The PDK used here is ASAP7 with modified .lib files: the timing, capacitance and power values were changed, while the .lef, .gds and wire RC files are unchanged. All results below are for the modified .lib, and differ from what the original PDK gives.

## config.mk

```make
export PLATFORM = asap7
export DESIGN_NAME = fmap_stream_buffer_flat
export DESIGN_NICKNAME = d
export VERILOG_FILES = /design/src/rtl/fmap_stream_buffer_pkg.sv /design/src/rtl/fmap_stream_buffer_if.sv /design/src/rtl/fmap_stream_buffer_channel_store.sv /design/src/rtl/fmap_stream_buffer.sv /design/src/flat_wrapper.sv
export SDC_FILE = /design/constraint.sdc
export NUM_CORES = 1
export LEC_CHECK = 0
export BC_NLDM_LIB_FILES = /design/modified/asap7sc7p5t_AO_RVT_FF_nldm_211120.lib /design/modified/asap7sc7p5t_INVBUF_RVT_FF_nldm_220122.lib /design/modified/asap7sc7p5t_OA_RVT_FF_nldm_211120.lib /design/modified/asap7sc7p5t_SIMPLE_RVT_FF_nldm_211120.lib /design/modified/asap7sc7p5t_SEQ_RVT_FF_nldm_220123.lib
export BUFFER_PORTS_ARGS = -buffer_cell BUFx2_ASAP7_75t_R
export CAP_MARGIN = 20
export CELL_PAD_IN_SITES_DETAIL_PLACEMENT = 2
export CELL_PAD_IN_SITES_GLOBAL_PLACEMENT = 2
export CORE_MARGIN = 1
export CORE_UTILIZATION = 43
export CORNER = BC
export CTS_CLUSTER_DIAMETER = 25
export DETAILED_ROUTE_END_ITERATION = 10
export HOLD_SLACK_MARGIN = 15.0
export PLACE_DENSITY = 0.95
export SYNTH_ARGS = -nofsm -noshare
export SYNTH_HDL_FRONTEND = slang
export SYNTH_SLANG_ARGS = --single-unit
```

## constraint.sdc

```tcl
# times in ps, capacitances in fF
create_clock -name clk -period 330 [get_ports clk]
set_clock_uncertainty 10 [all_clocks]
set_input_delay 16.5 -clock clk [delete_from_list [all_inputs] [get_ports clk]]
set_output_delay 16.5 -clock clk [all_outputs]
set_load 3 [all_outputs]
```

## src/rtl/fmap_stream_buffer_pkg.sv

```systemverilog
// fmap_stream_buffer_pkg: shared types and sizing helpers for the feature-map stream buffer (package fmap_pkg).
// Contents: state_t (FILL/DRAIN), pe_count() lane count from kernels/cycles-per-pixel,
// clog2_min1() index width that never drops below one bit.
package fmap_pkg;
    typedef enum logic {FILL, DRAIN} state_t;

    function automatic int pe_count(input int nk, input int cpp);
        return (nk + cpp - 1) / cpp;
    endfunction

    function automatic int clog2_min1(input int n);
        return (n > 1) ? $clog2(n) : 1;
    endfunction
endpackage

```

## src/rtl/fmap_stream_buffer_if.sv

```systemverilog
// fmap_stream_buffer_if: capture and stream handshake bundle of fmap_stream_buffer.
// in_valid[k]/in_data lanes/in_ready (capture side), out_valid/out_data/out_channel/out_last/out_ready
// (stream side), overflow (sticky drop flag). master = upstream/downstream environment, slave = buffer.
interface fmap_stream_buffer_if
    import fmap_pkg::*;
#(
    parameter int BitSize        = 4,
    parameter int NumberOfK      = 4,
    parameter int CyclesPerPixel = 2
);
    localparam int PE = pe_count(NumberOfK, CyclesPerPixel);
    localparam int CW = clog2_min1(NumberOfK);

    logic [NumberOfK-1:0]  in_valid;
    logic [PE*BitSize-1:0] in_data;
    logic                  in_ready;
    logic                  out_valid;
    logic [BitSize-1:0]    out_data;
    logic [CW-1:0]         out_channel;
    logic                  out_last;
    logic                  out_ready;
    logic                  overflow;

    modport master (
        output in_valid, in_data, out_ready,
        input  in_ready, out_valid, out_data, out_channel, out_last, overflow
    );
    modport slave (
        input  in_valid, in_data, out_ready,
        output in_ready, out_valid, out_data, out_channel, out_last, overflow
    );
endinterface

```

## src/rtl/fmap_stream_buffer_channel_store.sv

```systemverilog
// fmap_channel_store: one kernel's pooled map memory with its write counter and full flag.
// Ports: clk, res_n (async low), clr (restart the map), we (capture request), din (lane value),
// rd_idx/dout (drain read), full (map complete), full_next (complete after this edge).
// Macro FMAP_RELU_EN: negative (MSB set) captures are stored as zero.
module fmap_channel_store
    import fmap_pkg::*;
#(
    parameter int BitSize = 4,
    parameter int Depth   = 4
) (
    input  logic                         clk,
    input  logic                         res_n,
    input  logic                         clr,
    input  logic                         we,
    input  logic [BitSize-1:0]           din,
    input  logic [clog2_min1(Depth)-1:0] rd_idx,
    output logic [BitSize-1:0]           dout,
    output logic                         full,
    output logic                         full_next
);
    localparam int IW = clog2_min1(Depth);
    localparam int CW = $clog2(Depth + 1);

    logic [BitSize-1:0] mem [Depth];
    logic [CW-1:0]      cnt;
    logic [BitSize-1:0] wdata;
    logic               wr;

`ifdef FMAP_RELU_EN
    assign wdata = din[BitSize-1] ? '0 : din;
`else
    assign wdata = din;
`endif

    assign full      = cnt == CW'(Depth);
    assign wr        = we && !full;
    assign full_next = full || (wr && cnt == CW'(Depth - 1));
    assign dout      = mem[rd_idx];

    always_ff @(posedge clk or negedge res_n)
        if (!res_n)
            cnt <= '0;
        else if (clr)
            cnt <= '0;
        else if (wr)
            cnt <= cnt + 1'b1;

    // Contents are don't-care after reset, so the array carries no reset.
    always_ff @(posedge clk)
        if (wr)
            mem[cnt[IW-1:0]] <= wdata;
endmodule

```

## src/rtl/fmap_stream_buffer.sv

```systemverilog
// fmap_stream_buffer: buffers one full feature-map set from conv_pooling_layer and re-streams it channel-major.
// Ports: clk, res_n (async active-low), bus (fmap_stream_buffer_if.slave: capture lanes, stream
// handshake, sticky overflow). Macro FMAP_RELU_EN (in fmap_channel_store) clamps negative captures to zero.
module fmap_stream_buffer
    import fmap_pkg::*;
#(
    parameter int BitSize            = 4,
    parameter int NumberOfK          = 4,
    parameter int CyclesPerPixel     = 2,
    parameter int ProcessingElements = pe_count(NumberOfK, CyclesPerPixel),
    parameter int MapWidth           = 2
) (
    input logic                  clk,
    input logic                  res_n,
    fmap_stream_buffer_if.slave  bus
);
    localparam int Depth = MapWidth * MapWidth;
    localparam int IW    = clog2_min1(Depth);
    localparam int CW    = clog2_min1(NumberOfK);

    state_t             state, state_next;
    logic [CW-1:0]      ch;
    logic [IW-1:0]      idx;
    logic [NumberOfK-1:0] full, full_next;
    logic [BitSize-1:0] rd [NumberOfK];
    logic               fire, last, overflow;

    for (genvar k = 0; k < NumberOfK; k++) begin : g_store
        fmap_channel_store #(.BitSize(BitSize), .Depth(Depth)) u_store (
            .clk       (clk),
            .res_n     (res_n),
            .clr       (fire && last),
            .we        (bus.in_valid[k] && state == FILL),
            .din       (bus.in_data[(k % ProcessingElements)*BitSize +: BitSize]),
            .rd_idx    (idx),
            .dout      (rd[k]),
            .full      (full[k]),
            .full_next (full_next[k])
        );
    end

    assign last = ch == CW'(NumberOfK - 1) && idx == IW'(Depth - 1);
    assign fire = bus.out_valid && bus.out_ready;

    always_ff @(posedge clk or negedge res_n)
        if (!res_n)
            state <= FILL;
        else
            state <= state_next;

    // Drain starts on the edge that completes the last map, so out_valid follows the final capture by one cycle.
    always_comb
        state_next = (state == FILL) ? (&full_next ? DRAIN : FILL) : ((fire && last) ? FILL : DRAIN);

    always_comb begin
        bus.in_ready    = state == FILL;
        bus.out_valid   = state == DRAIN;
        bus.out_data    = (state == DRAIN) ? rd[ch] : '0;
        bus.out_channel = ch;
        bus.out_last    = state == DRAIN && last;
        bus.overflow    = overflow;
    end

    // The final handshake wraps both counters to zero, leaving them ready for the next set.
    always_ff @(posedge clk or negedge res_n)
        if (!res_n) begin
            ch  <= '0;
            idx <= '0;
        end else if (fire) begin
            idx <= (idx == IW'(Depth - 1)) ? '0 : idx + 1'b1;
            ch  <= last ? '0 : ((idx == IW'(Depth - 1)) ? ch + 1'b1 : ch);
        end

    always_ff @(posedge clk or negedge res_n)
        if (!res_n)
            overflow <= 1'b0;
        else if ((state == FILL) ? |(bus.in_valid & full) : |bus.in_valid)
            overflow <= 1'b1;
endmodule
```

## src/flat_wrapper.sv

```systemverilog
// flat-port wrapper written by rule: the top's interface ports become plain ports
module fmap_stream_buffer_flat import fmap_pkg::*;
#(
    parameter int BitSize            = 4,
    parameter int NumberOfK          = 4,
    parameter int CyclesPerPixel     = 2,
    parameter int ProcessingElements = pe_count(NumberOfK, CyclesPerPixel),
    parameter int MapWidth           = 2
)
  (clk, res_n, bus_in_valid, bus_in_data, bus_out_ready, bus_in_ready, bus_out_valid, bus_out_data, bus_out_channel, bus_out_last, bus_overflow);
  fmap_stream_buffer_if #(.BitSize(BitSize), .NumberOfK(NumberOfK), .CyclesPerPixel(CyclesPerPixel)) bus_i ();
  input logic clk;
  input logic res_n;
  input wire logic [$bits(bus_i.in_valid)-1:0] bus_in_valid;
  input wire logic [$bits(bus_i.in_data)-1:0] bus_in_data;
  input wire logic [$bits(bus_i.out_ready)-1:0] bus_out_ready;
  output wire logic [$bits(bus_i.in_ready)-1:0] bus_in_ready;
  output wire logic [$bits(bus_i.out_valid)-1:0] bus_out_valid;
  output wire logic [$bits(bus_i.out_data)-1:0] bus_out_data;
  output wire logic [$bits(bus_i.out_channel)-1:0] bus_out_channel;
  output wire logic [$bits(bus_i.out_last)-1:0] bus_out_last;
  output wire logic [$bits(bus_i.overflow)-1:0] bus_overflow;
  assign bus_i.in_valid = bus_in_valid;
  assign bus_i.in_data = bus_in_data;
  assign bus_i.out_ready = bus_out_ready;
  assign bus_in_ready = bus_i.in_ready;
  assign bus_out_valid = bus_i.out_valid;
  assign bus_out_data = bus_i.out_data;
  assign bus_out_channel = bus_i.out_channel;
  assign bus_out_last = bus_i.out_last;
  assign bus_overflow = bus_i.overflow;
  fmap_stream_buffer #(.BitSize(BitSize), .NumberOfK(NumberOfK), .CyclesPerPixel(CyclesPerPixel), .ProcessingElements(ProcessingElements), .MapWidth(MapWidth)) u_core (.clk(clk), .res_n(res_n), .bus(bus_i));
endmodule
```

## asap7_excerpts/config.mk

```make
# Excerpt of asap7/config.mk
# The design's config.mk overrides what is set with ?=.
export DONT_USE_CELLS          = *x1p*_ASAP7* *xp*_ASAP7*
export DONT_USE_CELLS          += SDF* ICG*
export IO_PLACER_H             ?= M4
export IO_PLACER_V             ?= M5
export PLACE_DENSITY ?= 0.60
export MIN_ROUTING_LAYER       ?= M2
export MIN_CLK_ROUTING_LAYER   ?= M4
export MAX_ROUTING_LAYER       ?= M7
```

## asap7_excerpts/tech.lef

```lef
# Excerpt of asap7/lef/asap7_tech_1x_201209.lef
LAYER M2
  TYPE ROUTING ;
  DIRECTION HORIZONTAL ;
  WIDTH 0.018 ;
  PITCH 0.045 0.036 ;
END M2
LAYER M3
  TYPE ROUTING ;
  DIRECTION VERTICAL ;
  PITCH 0.036 ;
  WIDTH 0.018 ;
END M3
LAYER M4
  TYPE ROUTING ;
  DIRECTION HORIZONTAL ;
  PITCH 0.048 ;
  WIDTH 0.024 ;
END M4
LAYER M5
  TYPE ROUTING ;
  DIRECTION VERTICAL ;
  PITCH 0.048 ;
  WIDTH 0.024 ;
END M5
LAYER M6
  TYPE ROUTING ;
  DIRECTION HORIZONTAL ;
  PITCH 0.064 ;
  WIDTH 0.032 ;
END M6
LAYER M7
  TYPE ROUTING ;
  DIRECTION VERTICAL ;
  PITCH 0.064 ;
  WIDTH 0.032 ;
  TYPE ROUTING ;
  DIRECTION VERTICAL ;
END M7
# Excerpt of asap7/lef/asap7sc7p5t_28_R_1x_220121a.lef
SITE asap7sc7p5t
  CLASS CORE ;
  SIZE 0.054 BY 0.270 ;
END asap7sc7p5t
```

## asap7_excerpts/setRC.tcl

```tcl
# Excerpt of asap7/setRC.tcl
# Resistance in kohm and capacitance in fF, per um of wire. Final timing uses extracted values instead.
set_layer_rc -layer M2 -resistance 4.62311E-02 -capacitance 1.84542E-01
set_layer_rc -layer M3 -resistance 3.63251E-02 -capacitance 1.53955E-01
set_layer_rc -layer M4 -resistance 2.03083E-02 -capacitance 1.89434E-01
set_layer_rc -layer M5 -resistance 1.93005E-02 -capacitance 1.71593E-01
set_layer_rc -layer M6 -resistance 1.18619E-02 -capacitance 1.76146E-01
set_layer_rc -layer M7 -resistance 1.25311E-02 -capacitance 1.47030E-01
set_wire_rc -signal -resistance 3.23151E-02 -capacitance 1.73323E-01
set_wire_rc -clock -resistance 5.13971E-02 -capacitance 1.44549E-01
```

## asap7_excerpts/modified/cells.lib

```liberty
/* Modified .lib (not the original ASAP7 values) */
/* An excerpt, not the whole library; the values are the modified ones that the flow read. Cells:
   for some kinds of gate, the type with the most instances after synthesis of run 1. Some cells of
   the worst setup path after layout of run 1 are included. Delay tables are given for some arcs of
   that path, cut to the rows and columns near its slews and loads. Of an arc's conditions, only
   those that set its delay on the path are kept. The other tables are samples, cut to their first
   index points. All files have the units and conditions of the first. Everything else is left out.
   */
/* /design/modified/asap7sc7p5t_AO_RVT_FF_nldm_211120.lib (modified) */
library (asap7sc7p5t_AO_RVT_FF_nldm_211120) {
  delay_model : table_lookup;
  capacitive_load_unit (1,ff);
  leakage_power_unit : "1pW";
  time_unit : "1ps";
  voltage_unit : "1V";
  nom_voltage : 0.77;
  lu_table_template (delay_template_7x7_x1) {
    variable_1 : input_net_transition;
    variable_2 : total_output_net_capacitance;
  }
  power_lut_template (power_template_7x7_x1) {
    variable_1 : input_transition_time;
    variable_2 : total_output_net_capacitance;
  }
  cell (AO21x1_ASAP7_75t_R) {
    area : 0.08748;
    leakage_power () {
      value : 86.936;
    }
    pin (Y) {
      direction : output;
      function : "(A1 * A2) + (B)";
      max_capacitance : 46.08;
      internal_power () {
        related_pin : "B";
        when : "(!A1 * !A2)";
        rise_power (power_template_7x7_x1) {
          index_1 ("5, 10, 20");
          index_2 ("0.72, 1.44, 2.88");
          values ( \
            "0.104633, 0.109555, 0.113824", \
            "0.0996089, 0.103659, 0.108078", \
            "0.0966672, 0.100339, 0.105005" \
          );
        }
      }
    }
    pin (A1) {
      direction : input;
      capacitance : 0.551807;
      rise_capacitance : 0.551807;
      fall_capacitance : 0.544321;
    }
    pin (A2) {
      direction : input;
      capacitance : 0.564414;
      rise_capacitance : 0.564414;
      fall_capacitance : 0.564261;
    }
    pin (B) {
      direction : input;
      capacitance : 0.564672;
      rise_capacitance : 0.557868;
      fall_capacitance : 0.564672;
    }
  }
  cell (AO32x1_ASAP7_75t_R) {
    area : 0.11664;
    pin (Y) {
      direction : output;
      function : "(A1 * A2 * A3) + (B1 * B2)";
      max_capacitance : 46.08;
      timing () {
        related_pin : "B2";
        timing_sense : positive_unate;
        timing_type : combinational;
        when : "(A1 * A2 * !A3 * B1)";
        cell_fall (delay_template_7x7_x1) {
          index_1 ("5, 10, 20");
          index_2 ("0.72, 1.44");
          values ( \
            "17.8067, 19.9123", \
            "19.0097, 21.1235", \
            "21.6789, 23.7754" \
          );
        }
      }
    }
    pin (A1) {
      direction : input;
      capacitance : 0.49478;
      rise_capacitance : 0.490419;
      fall_capacitance : 0.49478;
    }
    pin (A2) {
      direction : input;
      capacitance : 0.418066;
      rise_capacitance : 0.418066;
      fall_capacitance : 0.415085;
    }
    pin (A3) {
      direction : input;
      capacitance : 0.460529;
      rise_capacitance : 0.460529;
      fall_capacitance : 0.45731;
    }
    pin (B1) {
      direction : input;
      capacitance : 0.432459;
      rise_capacitance : 0.431792;
      fall_capacitance : 0.432459;
    }
    pin (B2) {
      direction : input;
      capacitance : 0.394349;
      rise_capacitance : 0.394349;
      fall_capacitance : 0.38978;
    }
  }
}
/* /design/modified/asap7sc7p5t_INVBUF_RVT_FF_nldm_220122.lib (modified) */
library (asap7sc7p5t_INVBUF_RVT_FF_nldm_211120) {
  lu_table_template (delay_template_7x7_x1) {
    variable_1 : input_net_transition;
    variable_2 : total_output_net_capacitance;
  }
  cell (BUFx2_ASAP7_75t_R) {
    area : 0.0729;
    leakage_power () {
      value : 92.1973;
    }
    pin (Y) {
      direction : output;
      function : "A";
      max_capacitance : 92.16;
      timing () {
        related_pin : "A";
        timing_sense : positive_unate;
        timing_type : combinational;
        cell_fall (delay_template_7x7_x1) {
          index_1 ("5, 10");
          index_2 ("2.88, 5.76, 11.52");
          values ( \
            "9.83146, 12.2352, 16.6087", \
            "10.8644, 13.2497, 17.6219" \
          );
        }
      }
    }
    pin (A) {
      direction : input;
      capacitance : 0.490486;
      rise_capacitance : 0.490486;
      fall_capacitance : 0.4902;
    }
  }
  cell (INVx1_ASAP7_75t_R) {
    area : 0.04374;
    leakage_power () {
      value : 18.9174;
    }
    pin (Y) {
      direction : output;
      function : "!A";
      max_capacitance : 46.08;
      timing () {
        related_pin : "A";
        timing_sense : negative_unate;
        timing_type : combinational;
        cell_rise (delay_template_7x7_x1) {
          index_1 ("5, 10");
          index_2 ("0.72, 1.44, 2.88");
          values ( \
            "5.61139, 7.74504, 11.9231", \
            "7.20825, 9.56193, 13.7211" \
          );
        }
      }
    }
    pin (A) {
      direction : input;
      capacitance : 0.635856;
      rise_capacitance : 0.635821;
      fall_capacitance : 0.635856;
    }
  }
}
/* /design/modified/asap7sc7p5t_OA_RVT_FF_nldm_211120.lib (modified) */
library (asap7sc7p5t_OA_RVT_FF_nldm_211120) {
  lu_table_template (delay_template_7x7_x1) {
    variable_1 : input_net_transition;
    variable_2 : total_output_net_capacitance;
  }
  cell (OA211x2_ASAP7_75t_R) {
    area : 0.11664;
    leakage_power () {
      value : 123.054;
    }
    pin (Y) {
      direction : output;
      function : "(A1 * B * C) + (A2 * B * C)";
      max_capacitance : 92.16;
      timing () {
        related_pin : "A2";
        timing_sense : positive_unate;
        timing_type : combinational;
        cell_fall (delay_template_7x7_x1) {
          index_1 ("80, 160, 320");
          index_2 ("1.44, 2.88");
          values ( \
            "45.1455, 48.4011", \
            "58.6571, 62.2134", \
            "78.5969, 82.5325" \
          );
        }
      }
    }
    pin (A1) {
      direction : input;
      capacitance : 0.487049;
      rise_capacitance : 0.482975;
      fall_capacitance : 0.487049;
    }
    pin (A2) {
      direction : input;
      capacitance : 0.513377;
      rise_capacitance : 0.51306;
      fall_capacitance : 0.513377;
    }
    pin (B) {
      direction : input;
      capacitance : 0.393315;
      rise_capacitance : 0.393315;
      fall_capacitance : 0.387262;
    }
    pin (C) {
      direction : input;
      capacitance : 0.402535;
      rise_capacitance : 0.402535;
      fall_capacitance : 0.395228;
    }
  }
  cell (OA21x2_ASAP7_75t_R) {
    area : 0.10206;
    pin (Y) {
      direction : output;
      function : "(A1 * B) + (A2 * B)";
      max_capacitance : 92.16;
      timing () {
        related_pin : "A2";
        timing_sense : positive_unate;
        timing_type : combinational;
        cell_fall (delay_template_7x7_x1) {
          index_1 ("5, 10");
          index_2 ("1.44, 2.88");
          values ( \
            "18.7488, 21.5071", \
            "20.2996, 23.0013" \
          );
        }
      }
    }
    pin (A1) {
      direction : input;
      capacitance : 0.556521;
      rise_capacitance : 0.549108;
      fall_capacitance : 0.556521;
    }
    pin (A2) {
      direction : input;
      capacitance : 0.583641;
      rise_capacitance : 0.583641;
      fall_capacitance : 0.583579;
    }
    pin (B) {
      direction : input;
      capacitance : 0.572689;
      rise_capacitance : 0.572689;
      fall_capacitance : 0.566327;
    }
  }
}
/* /design/modified/asap7sc7p5t_SIMPLE_RVT_FF_nldm_211120.lib (modified) */
library (asap7sc7p5t_SIMPLE_RVT_FF_nldm_250407) {
  lu_table_template (delay_template_7x7) {
    variable_1 : input_net_transition;
    variable_2 : total_output_net_capacitance;
  }
  power_lut_template (power_template_7x7) {
    variable_1 : input_transition_time;
    variable_2 : total_output_net_capacitance;
  }
  cell (AND2x2_ASAP7_75t_R) {
    area : 0.08748;
    cell_leakage_power : 59.4032;
    leakage_power () {
      value : 59.4032;
    }
    pin (Y) {
      direction : output;
      function : "(A * B)";
      max_capacitance : 92.16;
      timing () {
        related_pin : "A";
        timing_sense : positive_unate;
        timing_type : combinational;
        cell_rise (delay_template_7x7) {
          index_1 ("5, 10");
          index_2 ("1.44, 2.88");
          values ( \
            "12.021, 14.0794", \
            "12.8234, 14.8798" \
          );
        }
      }
    }
    pin (A) {
      direction : input;
      capacitance : 0.412835;
      rise_capacitance : 0.412835;
      fall_capacitance : 0.404592;
    }
    pin (B) {
      direction : input;
      capacitance : 0.421218;
      rise_capacitance : 0.420581;
      fall_capacitance : 0.421218;
    }
  }
  cell (NAND2x1_ASAP7_75t_R) {
    area : 0.08748;
    cell_leakage_power : 60.6089;
    leakage_power () {
      value : 60.6089;
    }
    pin (Y) {
      direction : output;
      function : "(!A) + (!B)";
      max_capacitance : 46.08;
      timing () {
        related_pin : "A";
        timing_sense : negative_unate;
        timing_type : combinational;
        cell_rise (delay_template_7x7) {
          index_1 ("5, 10");
          index_2 ("0.72, 1.44");
          values ( \
            "4.88561, 6.14704", \
            "5.91821, 7.18717" \
          );
        }
      }
    }
    pin (A) {
      direction : input;
      capacitance : 0.981872;
      rise_capacitance : 0.981872;
      fall_capacitance : 0.951232;
    }
    pin (B) {
      direction : input;
      capacitance : 0.9833;
      rise_capacitance : 0.981835;
      fall_capacitance : 0.9833;
    }
  }
  cell (NOR2x1_ASAP7_75t_R) {
    area : 0.08748;
    cell_leakage_power : 47.7078;
    leakage_power () {
      value : 47.7078;
    }
    pin (Y) {
      direction : output;
      function : "(!A * !B)";
      max_capacitance : 46.08;
      timing () {
        related_pin : "A";
        timing_sense : negative_unate;
        timing_type : combinational;
        cell_rise (delay_template_7x7) {
          index_1 ("5, 10");
          index_2 ("0.72, 1.44");
          values ( \
            "4.11866, 5.26536", \
            "4.85846, 6.04176" \
          );
        }
      }
      internal_power () {
        related_pin : "B";
        rise_power (power_template_7x7) {
          index_1 ("5, 10, 20");
          index_2 ("0.72, 1.44, 2.88");
          values ( \
            "0.507016, 0.518733, 0.528157", \
            "0.493989, 0.503706, 0.516511", \
            "0.491687, 0.496617, 0.504784" \
          );
        }
      }
    }
    pin (A) {
      direction : input;
      capacitance : 1.08944;
      rise_capacitance : 1.05275;
      fall_capacitance : 1.08944;
    }
    pin (B) {
      direction : input;
      capacitance : 1.10419;
      rise_capacitance : 1.10419;
      fall_capacitance : 1.10223;
    }
  }
  cell (OR3x1_ASAP7_75t_R) {
    area : 0.08748;
    cell_leakage_power : 42.956;
    leakage_power () {
      value : 42.956;
    }
    pin (Y) {
      direction : output;
      function : "(A) + (B) + (C)";
      max_capacitance : 46.08;
      timing () {
        related_pin : "A";
        timing_sense : positive_unate;
        timing_type : combinational;
        cell_rise (delay_template_7x7) {
          index_1 ("5, 10, 20");
          index_2 ("0.72, 1.44");
          values ( \
            "6.39074, 7.7223", \
            "7.29101, 8.62426", \
            "8.5207, 9.87315" \
          );
        }
      }
    }
    pin (A) {
      direction : input;
      capacitance : 0.607936;
      rise_capacitance : 0.607936;
      fall_capacitance : 0.606794;
    }
    pin (B) {
      direction : input;
      capacitance : 0.570264;
      rise_capacitance : 0.559358;
      fall_capacitance : 0.570264;
    }
    pin (C) {
      direction : input;
      capacitance : 0.601029;
      rise_capacitance : 0.588842;
      fall_capacitance : 0.601029;
    }
  }
  cell (TIEHIx1_ASAP7_75t_R) {
    area : 0.04374;
    cell_leakage_power : 0.510259;
    leakage_power () {
      value : 0.510259;
    }
    pin (H) {
      direction : output;
      function : "1";
    }
  }
  cell (XNOR2x2_ASAP7_75t_R) {
    area : 0.16038;
    cell_leakage_power : 118.861;
    leakage_power () {
      value : 118.861;
    }
    pin (Y) {
      direction : output;
      function : "(A * B) + (!A * !B)";
      max_capacitance : 92.16;
      timing () {
        related_pin : "A";
        timing_sense : non_unate;
        timing_type : combinational;
        cell_rise (delay_template_7x7) {
          index_1 ("5, 10, 20");
          index_2 ("1.44, 2.88");
          values ( \
            "23.2235, 25.763", \
            "24.5176, 27.0631", \
            "26.7824, 29.3247" \
          );
        }
      }
    }
    pin (A) {
      direction : input;
      capacitance : 1.08224;
      rise_capacitance : 1.07583;
      fall_capacitance : 1.08224;
    }
    pin (B) {
      direction : input;
      capacitance : 1.01434;
      rise_capacitance : 1.01434;
      fall_capacitance : 0.918217;
    }
  }
}
/* /design/modified/asap7sc7p5t_SEQ_RVT_FF_nldm_220123.lib (modified) */
library (asap7sc7p5t_SEQ_RVT_FF_nldm_220123) {
  lu_table_template (delay_template_7x7) {
    variable_1 : input_net_transition;
    variable_2 : total_output_net_capacitance;
  }
  power_lut_template (passive_power_template_7x1) {
    variable_1 : input_transition_time;
  }
  cell (DFFASRHQNx1_ASAP7_75t_R) {
    area : 0.37908;
    pin (QN) {
      direction : output;
      function : "IQN";
      max_capacitance : 46.08;
      timing () {
        related_pin : "CLK";
        timing_sense : non_unate;
        timing_type : rising_edge;
        cell_fall (delay_template_7x7) {
          index_1 ("5, 10, 20");
          index_2 ("1.44, 2.88, 5.76, 11.52");
          values ( \
            "36.801, 42.5485, 51.3148, 65.4524", \
            "38.1999, 43.948, 52.7117, 66.8487", \
            "40.7442, 46.5002, 55.2643, 69.3989" \
          );
        }
      }
    }
    pin (CLK) {
      direction : input;
      capacitance : 0.472963;
      rise_capacitance : 0.472963;
      fall_capacitance : 0.472781;
    }
    pin (D) {
      direction : input;
      capacitance : 0.586023;
      rise_capacitance : 0.586023;
      fall_capacitance : 0.58328;
    }
    pin (RESETN) {
      direction : input;
      capacitance : 0.754734;
      rise_capacitance : 0.754734;
      fall_capacitance : 0.752285;
    }
    pin (SETN) {
      direction : input;
      capacitance : 1.09459;
      rise_capacitance : 1.09238;
      fall_capacitance : 1.09459;
    }
    ff (IQN,IQNN) {
      clear : "!SETN";
      clocked_on : "CLK";
      next_state : "!D";
      preset : "!RESETN";
    }
  }
  cell (DFFHQNx1_ASAP7_75t_R) {
    area : 0.2916;
    leakage_power () {
      value : 93.4328;
    }
    pin (QN) {
      direction : output;
      function : "IQN";
      max_capacitance : 46.08;
    }
    pin (CLK) {
      direction : input;
      capacitance : 0.490689;
      rise_capacitance : 0.486402;
      fall_capacitance : 0.490689;
      internal_power () {
        when : "(!D * !QN)";
        fall_power (passive_power_template_7x1) {
          index_1 ("5, 10");
          values ( \
            "0.985416, 0.977462" \
          );
        }
      }
    }
    pin (D) {
      direction : input;
      capacitance : 0.584069;
      rise_capacitance : 0.584069;
      fall_capacitance : 0.582101;
    }
    ff (IQN,IQNN) {
      clocked_on : "CLK";
      next_state : "!D";
    }
  }
}
```

(results with the modified .lib)
Use of the excerpt's cells after synthesis of run 1
cells by type
  cell type         count  total area (sq um)
  AO21x1            71     6.211
  DFFHQNx1          64     18.662
  NOR2x1            54     4.724
  INVx1             52     2.274
  NAND2x1           38     3.324
  OA211x2           32     3.732
  OA21x2            23     2.347
  BUFx2             23     1.677
  DFFASRHQNx1       18     6.823
  OR3x1             17     1.487
  AND2x2            15     1.312
  AO32x1            4      0.467
  XNOR2x2           3      0.481
  TIEHIx1           1      0.044
  other types (14)  43     4.403
  all cells         458    57.970

Cell delays on the worst setup path of the routed design of run 1
With extracted wires. A load is pins plus wire; the timer also models wire resistance, so a delay can differ from the table's value at that load.

start of the path
  path type = reg-to-output
  launch clock arrival = 28.4 ps

arcs
  cell type    pins       transitions   input wire delay (ps)  input slew (ps)  fanout  output load (fF)  cell delay (ps)  output arrival (ps)
  DFFASRHQNx1  CLK to QN  rise to fall  0.0                    11.7             3       3.25              45.2             73.6
  BUFx3        A to Y     fall to fall  0.7                    27.1             65      57.12             28.4             102.7
  OA211x2      A2 to Y    fall to fall  21.3                   93.0             1       0.62              45.4             169.4
  AO21x1       B to Y     fall to fall  0.0                    11.6             1       0.79              14.1             183.6
  OA21x2       A2 to Y    fall to fall  0.1                    6.5              1       0.75              17.9             201.6
  AO32x1       B2 to Y    fall to fall  0.1                    8.2              1       0.84              18.9             220.6
  BUFx2        A to Y     fall to fall  0.1                    7.8              1       3.24              10.6             231.2

end of the path
  arrival time = 231.6 ps
  required time = 303.5 ps
  path slack = 71.9 ps

(results with the modified .lib)
==> results of run 1 <==
==> final cells by class <==
type	instances	area share, %
sequential	82	38.2
clock inverter	1	0.109
timing repair buffer	85	9.34
tie	18	1.18
tap	84	3.68
multi-input combinational	295	42.0
inverter	53	3.52
clock buffer	12	1.88
==> repair_timing <==
item                                    in CTS  in global routing
hold endpoints to repair                    91                  0
hold buffers                                59                  0
endpoints found under the setup margin       0                  0
resized for setup                            0                  0
==> worst min-delay path, stage by stage <==
cell and delay [ps]:
BUFx2 6, BUFx2 7, BUFx2 7, BUFx2 7
BUFx2 7, BUFx2 7, BUFx2 19
==> cells by family after synthesis <==
logic type	synth area share (%)
AO/OA/AOI/OAI	23.2
XOR/XNOR	0.830
AND/OR/NAND/NOR	24.3
flip-flops	44.0
buffers and inverters	7.65
other	0.0755
==> cells in the mapped netlist, drive strengths merged (3+ instances only) <==
| cell type | number | area share [%] |
|---|---|---|
| OA211 | 32 | 6.4 |
| INV | 53 | 4.0 |
| BUF | 27 | 3.6 |
| OAI21 | 3 | 0.60 |
| AND4 | 11 | 2.0 |
| AND2 | 16 | 2.5 |
| NAND2 | 38 | 5.7 |
| AO21 | 71 | 11 |
| XNOR2 | 3 | 0.83 |
| NOR2 | 54 | 8.1 |
| AND3 | 15 | 2.3 |
| DFFHQN | 64 | 32 |
| OA21 | 23 | 4.0 |
| DFFASRHQN | 18 | 12 |
| OR3 | 17 | 2.6 |
| AO32 | 4 | 0.80 |
==> power groups by stage <==
stage	clock network, mW	registers, mW	logic [mW]
detailed placement	0	1.14	0.940
global placement	0	1.14	0.917
floorplan	0	1.10	0.871
finish	0.189	1.13	0.984
global route	0.200	1.14	1.03
CTS	0.187	1.13	0.972
==> metrics by stage <==
stage | utilization [%] | worst slack (ps) | total power, mW | instances | cell area (sq um)
floorplan | - | 161 | 1.97 | 475 | 58.7
global placement | 46.6 | 123 | 2.05 | 558 | 61.0
detailed placement | 46.6 | 118 | 2.08 | 558 | 61.0
CTS | 50.8 | 86.1 | 2.29 | 630 | 66.6
global route | 50.8 | 71.0 | 2.37 | 630 | 66.6
finish | 50.8 | 71.9 | 2.30 | 630 | 66.6
==> routing by layer <==
layer  track usage, %  share of wire (%)  vias up
M6                  0                  0        0
M2               22.6                 40     2525
M1                  -                  -     1692
M4               2.16                6.9       23
M5               2.90                2.0        0
M7                  0                  0        -
M3               21.2                 51      214
==> sequential cells by signal, summed over array words and instances, names as in the netlist <==
signal,count
u_core.g_store.u_store.mem,64
u_core.g_store.u_store.cnt,12
u_core.bus.out_channel,2
u_core.idx,2
u_core.bus.out_valid,1
u_core.bus.overflow,1
==> worst max-delay path by stage <==
stage                                  to           from
after floorplan           bus_out_data[2]  u_core.idx[1]
after global placement    bus_out_data[3]  u_core.idx[0]
after detailed placement  bus_out_data[1]  u_core.idx[0]
after CTS                 bus_out_data[3]  u_core.idx[0]
after global routing      bus_out_data[1]  u_core.idx[0]
final                     bus_out_data[1]  u_core.idx[0]
==> results.py, run 1 <==
metrics = {
    "detailed_routing": {
        "totalWireLength_um": 1460,
        "firstDrtPassIters": 4,
        "post-route-drc-count": 0,
        "vias": 4454,
        "post_drt_via_cell_ratio": 7.07,
        "total_routed_wire_length_on_the_m2_layer_um": 583,
        "m4WireLength_um": 101,
        "dr_wl_m3_um": 744,
        "antenna_violating_nets_post_route": 0,
        "drt-initial-drc-count": 103,
        "wire_per_inst_um": 2.31,
    },
    "run": {
        "timing.max_cap.violations": 0,
    },
    "sta": {
        "setup_viol_count_final": 0,
        "finalMaxSlewViolations": 0,
        "rsz0062_at_grt": "false",
        "tightest_slew_ps": 103,
        "period_needed_ps": 258,
        "final_hold_viol_count": 0,
        "finalSetupTns_ps": 0,
        "timing.hold.ws_ps": 16.2,
        "period_share_pct": 78.2,
        "max_freq_ghz": 3.88,
        "max_slew_margin_pct": 67.8,
    },
    "worst_setup_path": {
        "setup.worst_path.class": "reg -> out",
        "r2r.worst_path.cells": 5,
        "worstPathCellList": "BUFx3 > OA211x2 > AO21x1 > OA21x2 > AO32x1 > BUFx2",
        "cp.buffers_inverters": 2,
        "regToRegEndpoint": "u_core.bus.out_valid",
        "crit_slowest_cell": "OA211x2",
        "critPathMaxStageDelay_ps": 45,
        "cpLargestDelayFamily": "compound AO/OA/AOI/OAI gates",
        "end_kind": "primary output",
        "cp_num_cells": 6,
        "setup.worst_path.start_class": "flip-flop",
        "timing.critical_path.required_ps": 304,
        "timing.critical_path.fanout_max": 65,
        "arrival_ps": 232,
        "critical_path.reg2reg.startpoint": "u_core.bus.out_valid",
        "setup.reg_to_reg.worst_slack_ps": 121,
    },
    "placed_design": {
        "hpwl_um": 911,
        "global_placement_routability_congestion": 0.507,
        "io_port_bufs": 24,
    },
    "clock_network": {
        "clkLatencyLatePin_ps": 30,
        "ctsHtreeMaxLevel": 3,
        "clkSinkCount": 82,
        "clk_pin_slew_ps": 14,
        "tritoncts": "done",
        "clockBufferDepth": 2,
        "cts_buffers": 9,
        "cts_post_setup_buffers_inserted": 0,
        "cts_root_buf": "BUFx4",
    },
    "final_layout": {
        "area.growth.synth_to_final_pct": 14.9,
        "ant_diodes": 0,
        "proportion_of_layout_cells_with_a_drive_suffix_above_1_pct": 32.2,
        "most_common_cell_after_layout_fill_and_taps_aside": "BUFx2",
        "layout.nets": 559,
        "mostFrequentLayoutCells": "84 x BUFx2, 71 x AO21x1, 64 x DFFHQNx1",
        "nFillCells": 908,
        "multi_input_area_sq_um": 28.0,
        "sequential_cell_area_sq_um": 25.5,
    },
    "power_and_ir_drop": {
        "comb_power_share_pct": 42.7,
        "internal_power_mw": 1.57,
        "p_per_area_mw_per_mm2": 34500,
        "p_leak_nw": 31.2,
        "vdd_drop_max_uv": 8420,
        "sw_frac_of_total_pct": 31.8,
        "clockPowerShare_pct": 8.2,
        "p_sw_mw": 0.732,
        "power.share.sequential_pct": 49.1,
    },
    "yosys": {
        "asyncSetResetFlopFracSynth_pct": 22.0,
        "ys_types": 28,
        "synth_flop_cell": "DFFHQNx1",
        "yosysWarningCount": 1,
        "synth_area_sq_um": 58.0,
        "ys_ff_latch": 82,
        "synth_area_per_cell_sq_um": 0.127,
        "seq_area_frac_synth_pct": 44.0,
        "synth_cells": 458,
    },
    "floorplan": {
        "ioPinCount": 25,
        "fp.dieArea_sq_um": 185,
        "core_region_area_sq_um": 131,
        "die_h_um": 13.6,
        "start_util_pct": 44.2,
        "dieWidth_um": 13.6,
        "floorplan.rows": 42,
    },
    "global_route": {
        "grt_pass1_wl_um": 2280,
        "groute.usage.overall_pct": 10.1,
        "first_global_vias": 4372,
        "grt_overflow": 0,
        "grt_max_degree": 66,
    },
    "hold_path": {
        "holdCritPathClass": "in -> async",
    },
    "outcome": {
        "run_status": "completed",
    },
}
(Power assumes the default switching activity.)
==> inputs of run 2 (changes only) <==
ABC_AREA = 1   (was unset)
CORE_UTILIZATION = 38   (was 43)
PLACE_DENSITY = 0.9   (was 0.95)
clock period = 230 ps   (was 330 ps; I/O delays follow)
(results with the modified .lib)
==> results.py, run 2 <==
metrics = {
    "floorplan": {
        "ioPinCount": 25,
        "start_util_pct": 38.9,
        "core_region_area_sq_um": 171,
        "dieWidth_um": 15.3,
        "fp.dieArea_sq_um": 233,
        "die_h_um": 15.3,
        "floorplan.rows": 48,
    },
    "clock_network": {
        "cts_buffers": 9,
        "tritoncts": "done",
        "cts_root_buf": "BUFx4",
        "clkSinkCount": 82,
        "clk_pin_slew_ps": 13,
        "clockBufferDepth": 2,
        "ctsHtreeMaxLevel": 3,
        "clkLatencyLatePin_ps": 30,
        "post_cts_resize_count": 0,
    },
    "final_layout": {
        "mostFrequentLayoutCells": "119 x NOR2x1, 103 x BUFx2, 71 x NAND2x1",
        "largest_reg_flops": 64,
        "layout.nets": 622,
        "ant_diodes": 0,
        "most_common_cell_after_layout_fill_and_taps_aside": "NOR2x1",
        "proportion_of_layout_cells_with_a_drive_suffix_above_1_pct": 32.0,
        "nFillCells": 1087,
        "area.growth.synth_to_final_pct": 15.7,
        "fin_cells": 708,
    },
    "sta": {
        "finalSetupTns_ps": 0,
        "tightest_slew_ps": 85.9,
        "period_share_pct": 90.8,
        "max_slew_margin_pct": 73.1,
        "timing.hold.ws_ps": 16.0,
        "final_critical_path_setup_slack_ps": 21.2,
        "max_freq_ghz": 4.79,
        "period_needed_ps": 209,
        "final_hold_viol_count": 0,
        "finalMaxSlewViolations": 0,
        "rsz0062_at_grt": "false",
        "setup_viol_count_final": 0,
    },
    "worst_setup_path": {
        "critical_path.reg2reg.startpoint": "u_core.bus.out_valid",
        "end_kind": "primary output",
        "timing.critical_path.required_ps": 209,
        "critical_path.startpoint": "u_core.idx[0]",
        "arrival_ps": 187,
        "critPathCapture": "bus_out_data[1]",
        "regToRegEndpoint": "u_core.g_store[0].u_store.cnt[2]",
        "setup.reg_to_reg.worst_slack_ps": 54,
        "setup.worst_path.class": "reg -> out",
        "setup.worst_path.start_class": "flip-flop",
        "timing.critical_path.fanout_max": 18,
        "r2r.worst_path.cells": 5,
    },
    "outcome": {
        "run_status": "completed",
    },
    "global_route": {
        "grt_max_degree": 29,
        "groute.usage.overall_pct": 8.73,
        "grt_pass1_wl_um": 2480,
        "first_global_vias": 4652,
        "grt_overflow": 0,
    },
    "run": {
        "timing.max_cap.violations": 0,
    },
    "power_and_ir_drop": {
        "clockPowerShare_pct": 8.4,
        "p_per_area_mw_per_mm2": 44900,
        "vdd_drop_max_uv": 6690,
        "power.total_mw": 3.47,
        "power.share.sequential_pct": 48.2,
        "comb_power_share_pct": 43.4,
        "p_sw_mw": 1.33,
        "sw_frac_of_total_pct": 38.2,
        "p_leak_nw": 37.9,
        "internal_power_mw": 2.14,
    },
    "yosys": {
        "synth.top_cell.area_share_pct": 27.9,
        "yosys-top-cells-count": "119 x NOR2x1, 71 x NAND2x1, 64 x DFFHQNx1",
        "synth_area_per_cell_sq_um": 0.135,
        "asyncSetResetFlopFracSynth_pct": 22.0,
        "synth_top_cells_by_area": "DFFHQNx1 28%, NOR2x1 16%, DFFASRHQNx1 10%",
        "seq_area_frac_synth_pct": 38.2,
        "yosysTopAreaCell": "DFFHQNx1",
        "ys_ff_latch": 82,
        "ys_types": 31,
        "synth_cells": 494,
        "synth_flop_cell": "DFFHQNx1",
        "post-synth-top-count-cell": "NOR2x1",
        "yosysWarningCount": 1,
        "synth_area_sq_um": 66.8,
    },
    "detailed_routing": {
        "wire_per_inst_um": 2.25,
        "dr_wl_m3_um": 868,
        "totalWireLength_um": 1590,
        "m4WireLength_um": 61,
        "total_routed_wire_length_on_the_m2_layer_um": 632,
        "drt-initial-drc-count": 76,
        "post-route-drc-count": 0,
        "firstDrtPassIters": 3,
        "post_drt_via_cell_ratio": 6.42,
        "vias": 4542,
        "antenna_violating_nets_post_route": 0,
    },
    "placed_design": {
        "io_port_bufs": 24,
        "placed_cells_incl_taps": 613,
        "hpwl_um": 1040,
        "global_placement_routability_congestion": 0.536,
        "place_ws_ps": 55.1,
    },
    "hold_path": {
        "holdCritPathClass": "in -> reg",
    },
}
## run 2: cell count changes after synthesis, moves of 16 or more
| cell | change |
|---|---|
| INVx1 | -32 |
| AO21x1 | -26 |
| NOR2x1 | +65 |
| NAND3x1 | +22 |
| OR3x1 | -16 |
| OA211x2 | -32 |
| AO21x2 | +16 |
| NAND2x1 | +33 |
| NOR3x1 | +16 |
| BUFx2 | -19 |
## run 2: metal layers
metal	part of all wire (%)	track usage, %
M2	40	18.4
M6	0	0
M4	3.8	1.44
M5	1.9	2.36
M3	54	19.7
M7	0	0
## run 2: metrics by stage
| stage | utilization [%] | cell area [sq um] |
|---|---|---|
| global route | 45.1 | 77.3 |
| floorplan | - | 67.5 |
| global placement | 40.8 | 69.9 |
| finish | 45.1 | 77.3 |
| detailed placement | 40.8 | 69.9 |
| CTS | 45.0 | 77.1 |
## run 2: cell type report
cell class              instances  area (sq um)  area share (%)
flip-flops and latches         82          25.5            33.0
clock inverters                 5         0.350           0.453
repair buffers                107          7.86            10.2
multi-input cells             354          36.9            47.7
inverters                      35          1.90            2.45
clock buffers                  11          1.21            1.57
well taps                      96          2.80            3.62
tie cells                      18         0.787            1.02
## run 2: worst min path at each step
stage / end / slack, ps / startpoint / cells after the start
finish: u_core.g_store[0].u_store.mem[1][0] / 16 / bus_in_data[0] / 6
global route: u_core.g_store[3].u_store.mem[1][0] / 16 / bus_in_data[4] / 6
CTS: u_core.g_store[3].u_store.mem[0][1] / 15 / bus_in_data[5] / 6
detailed placement: u_core.g_store[0].u_store.cnt[2] / 4 / res_n / 1
global placement: u_core.g_store[0].u_store.cnt[1] / 4 / res_n / 1
floorplan: u_core.bus.out_channel[0] / -14 / res_n / 0
## run 2: repair_timing
action                                 CTS  global route
endpoints found under the hold margin  100             2
hold buffers                            77             2
setup buffers                            0             0
## run 2: worst max-delay path, cell delays in order (launching register included)
cell and delay (ps):
DFFASRHQNx1 62, INVx3 41, NAND2x1 9, NAND3x1 7
AOI21x1 9, NOR2x1 6, AOI21x1 6, BUFx2 12
## run 2: power by group through the flow
stage / logic (mW) / clock network [mW] / registers (mW)
after floorplan: 1.37 / 0 / 1.62
after global placement: 1.39 / 0 / 1.68
after detailed placement: 1.43 / 0 / 1.69
after CTS: 1.49 / 0.290 / 1.67
after global routing: 1.58 / 0.308 / 1.69
final: 1.51 / 0.291 / 1.67
## run 2: cells by family after synthesis
kind of cell / Yosys count / share of synthesized area [%]
and+or+nand+nor: 264 / 41.9
AOI/OAI and AO/OA: 88 / 12.8
DFF: 82 / 38.2
buffers and inverters: 57 / 6.55
xor gates and xnor gates: 2 / 0.502
other: 1 / 0.0655
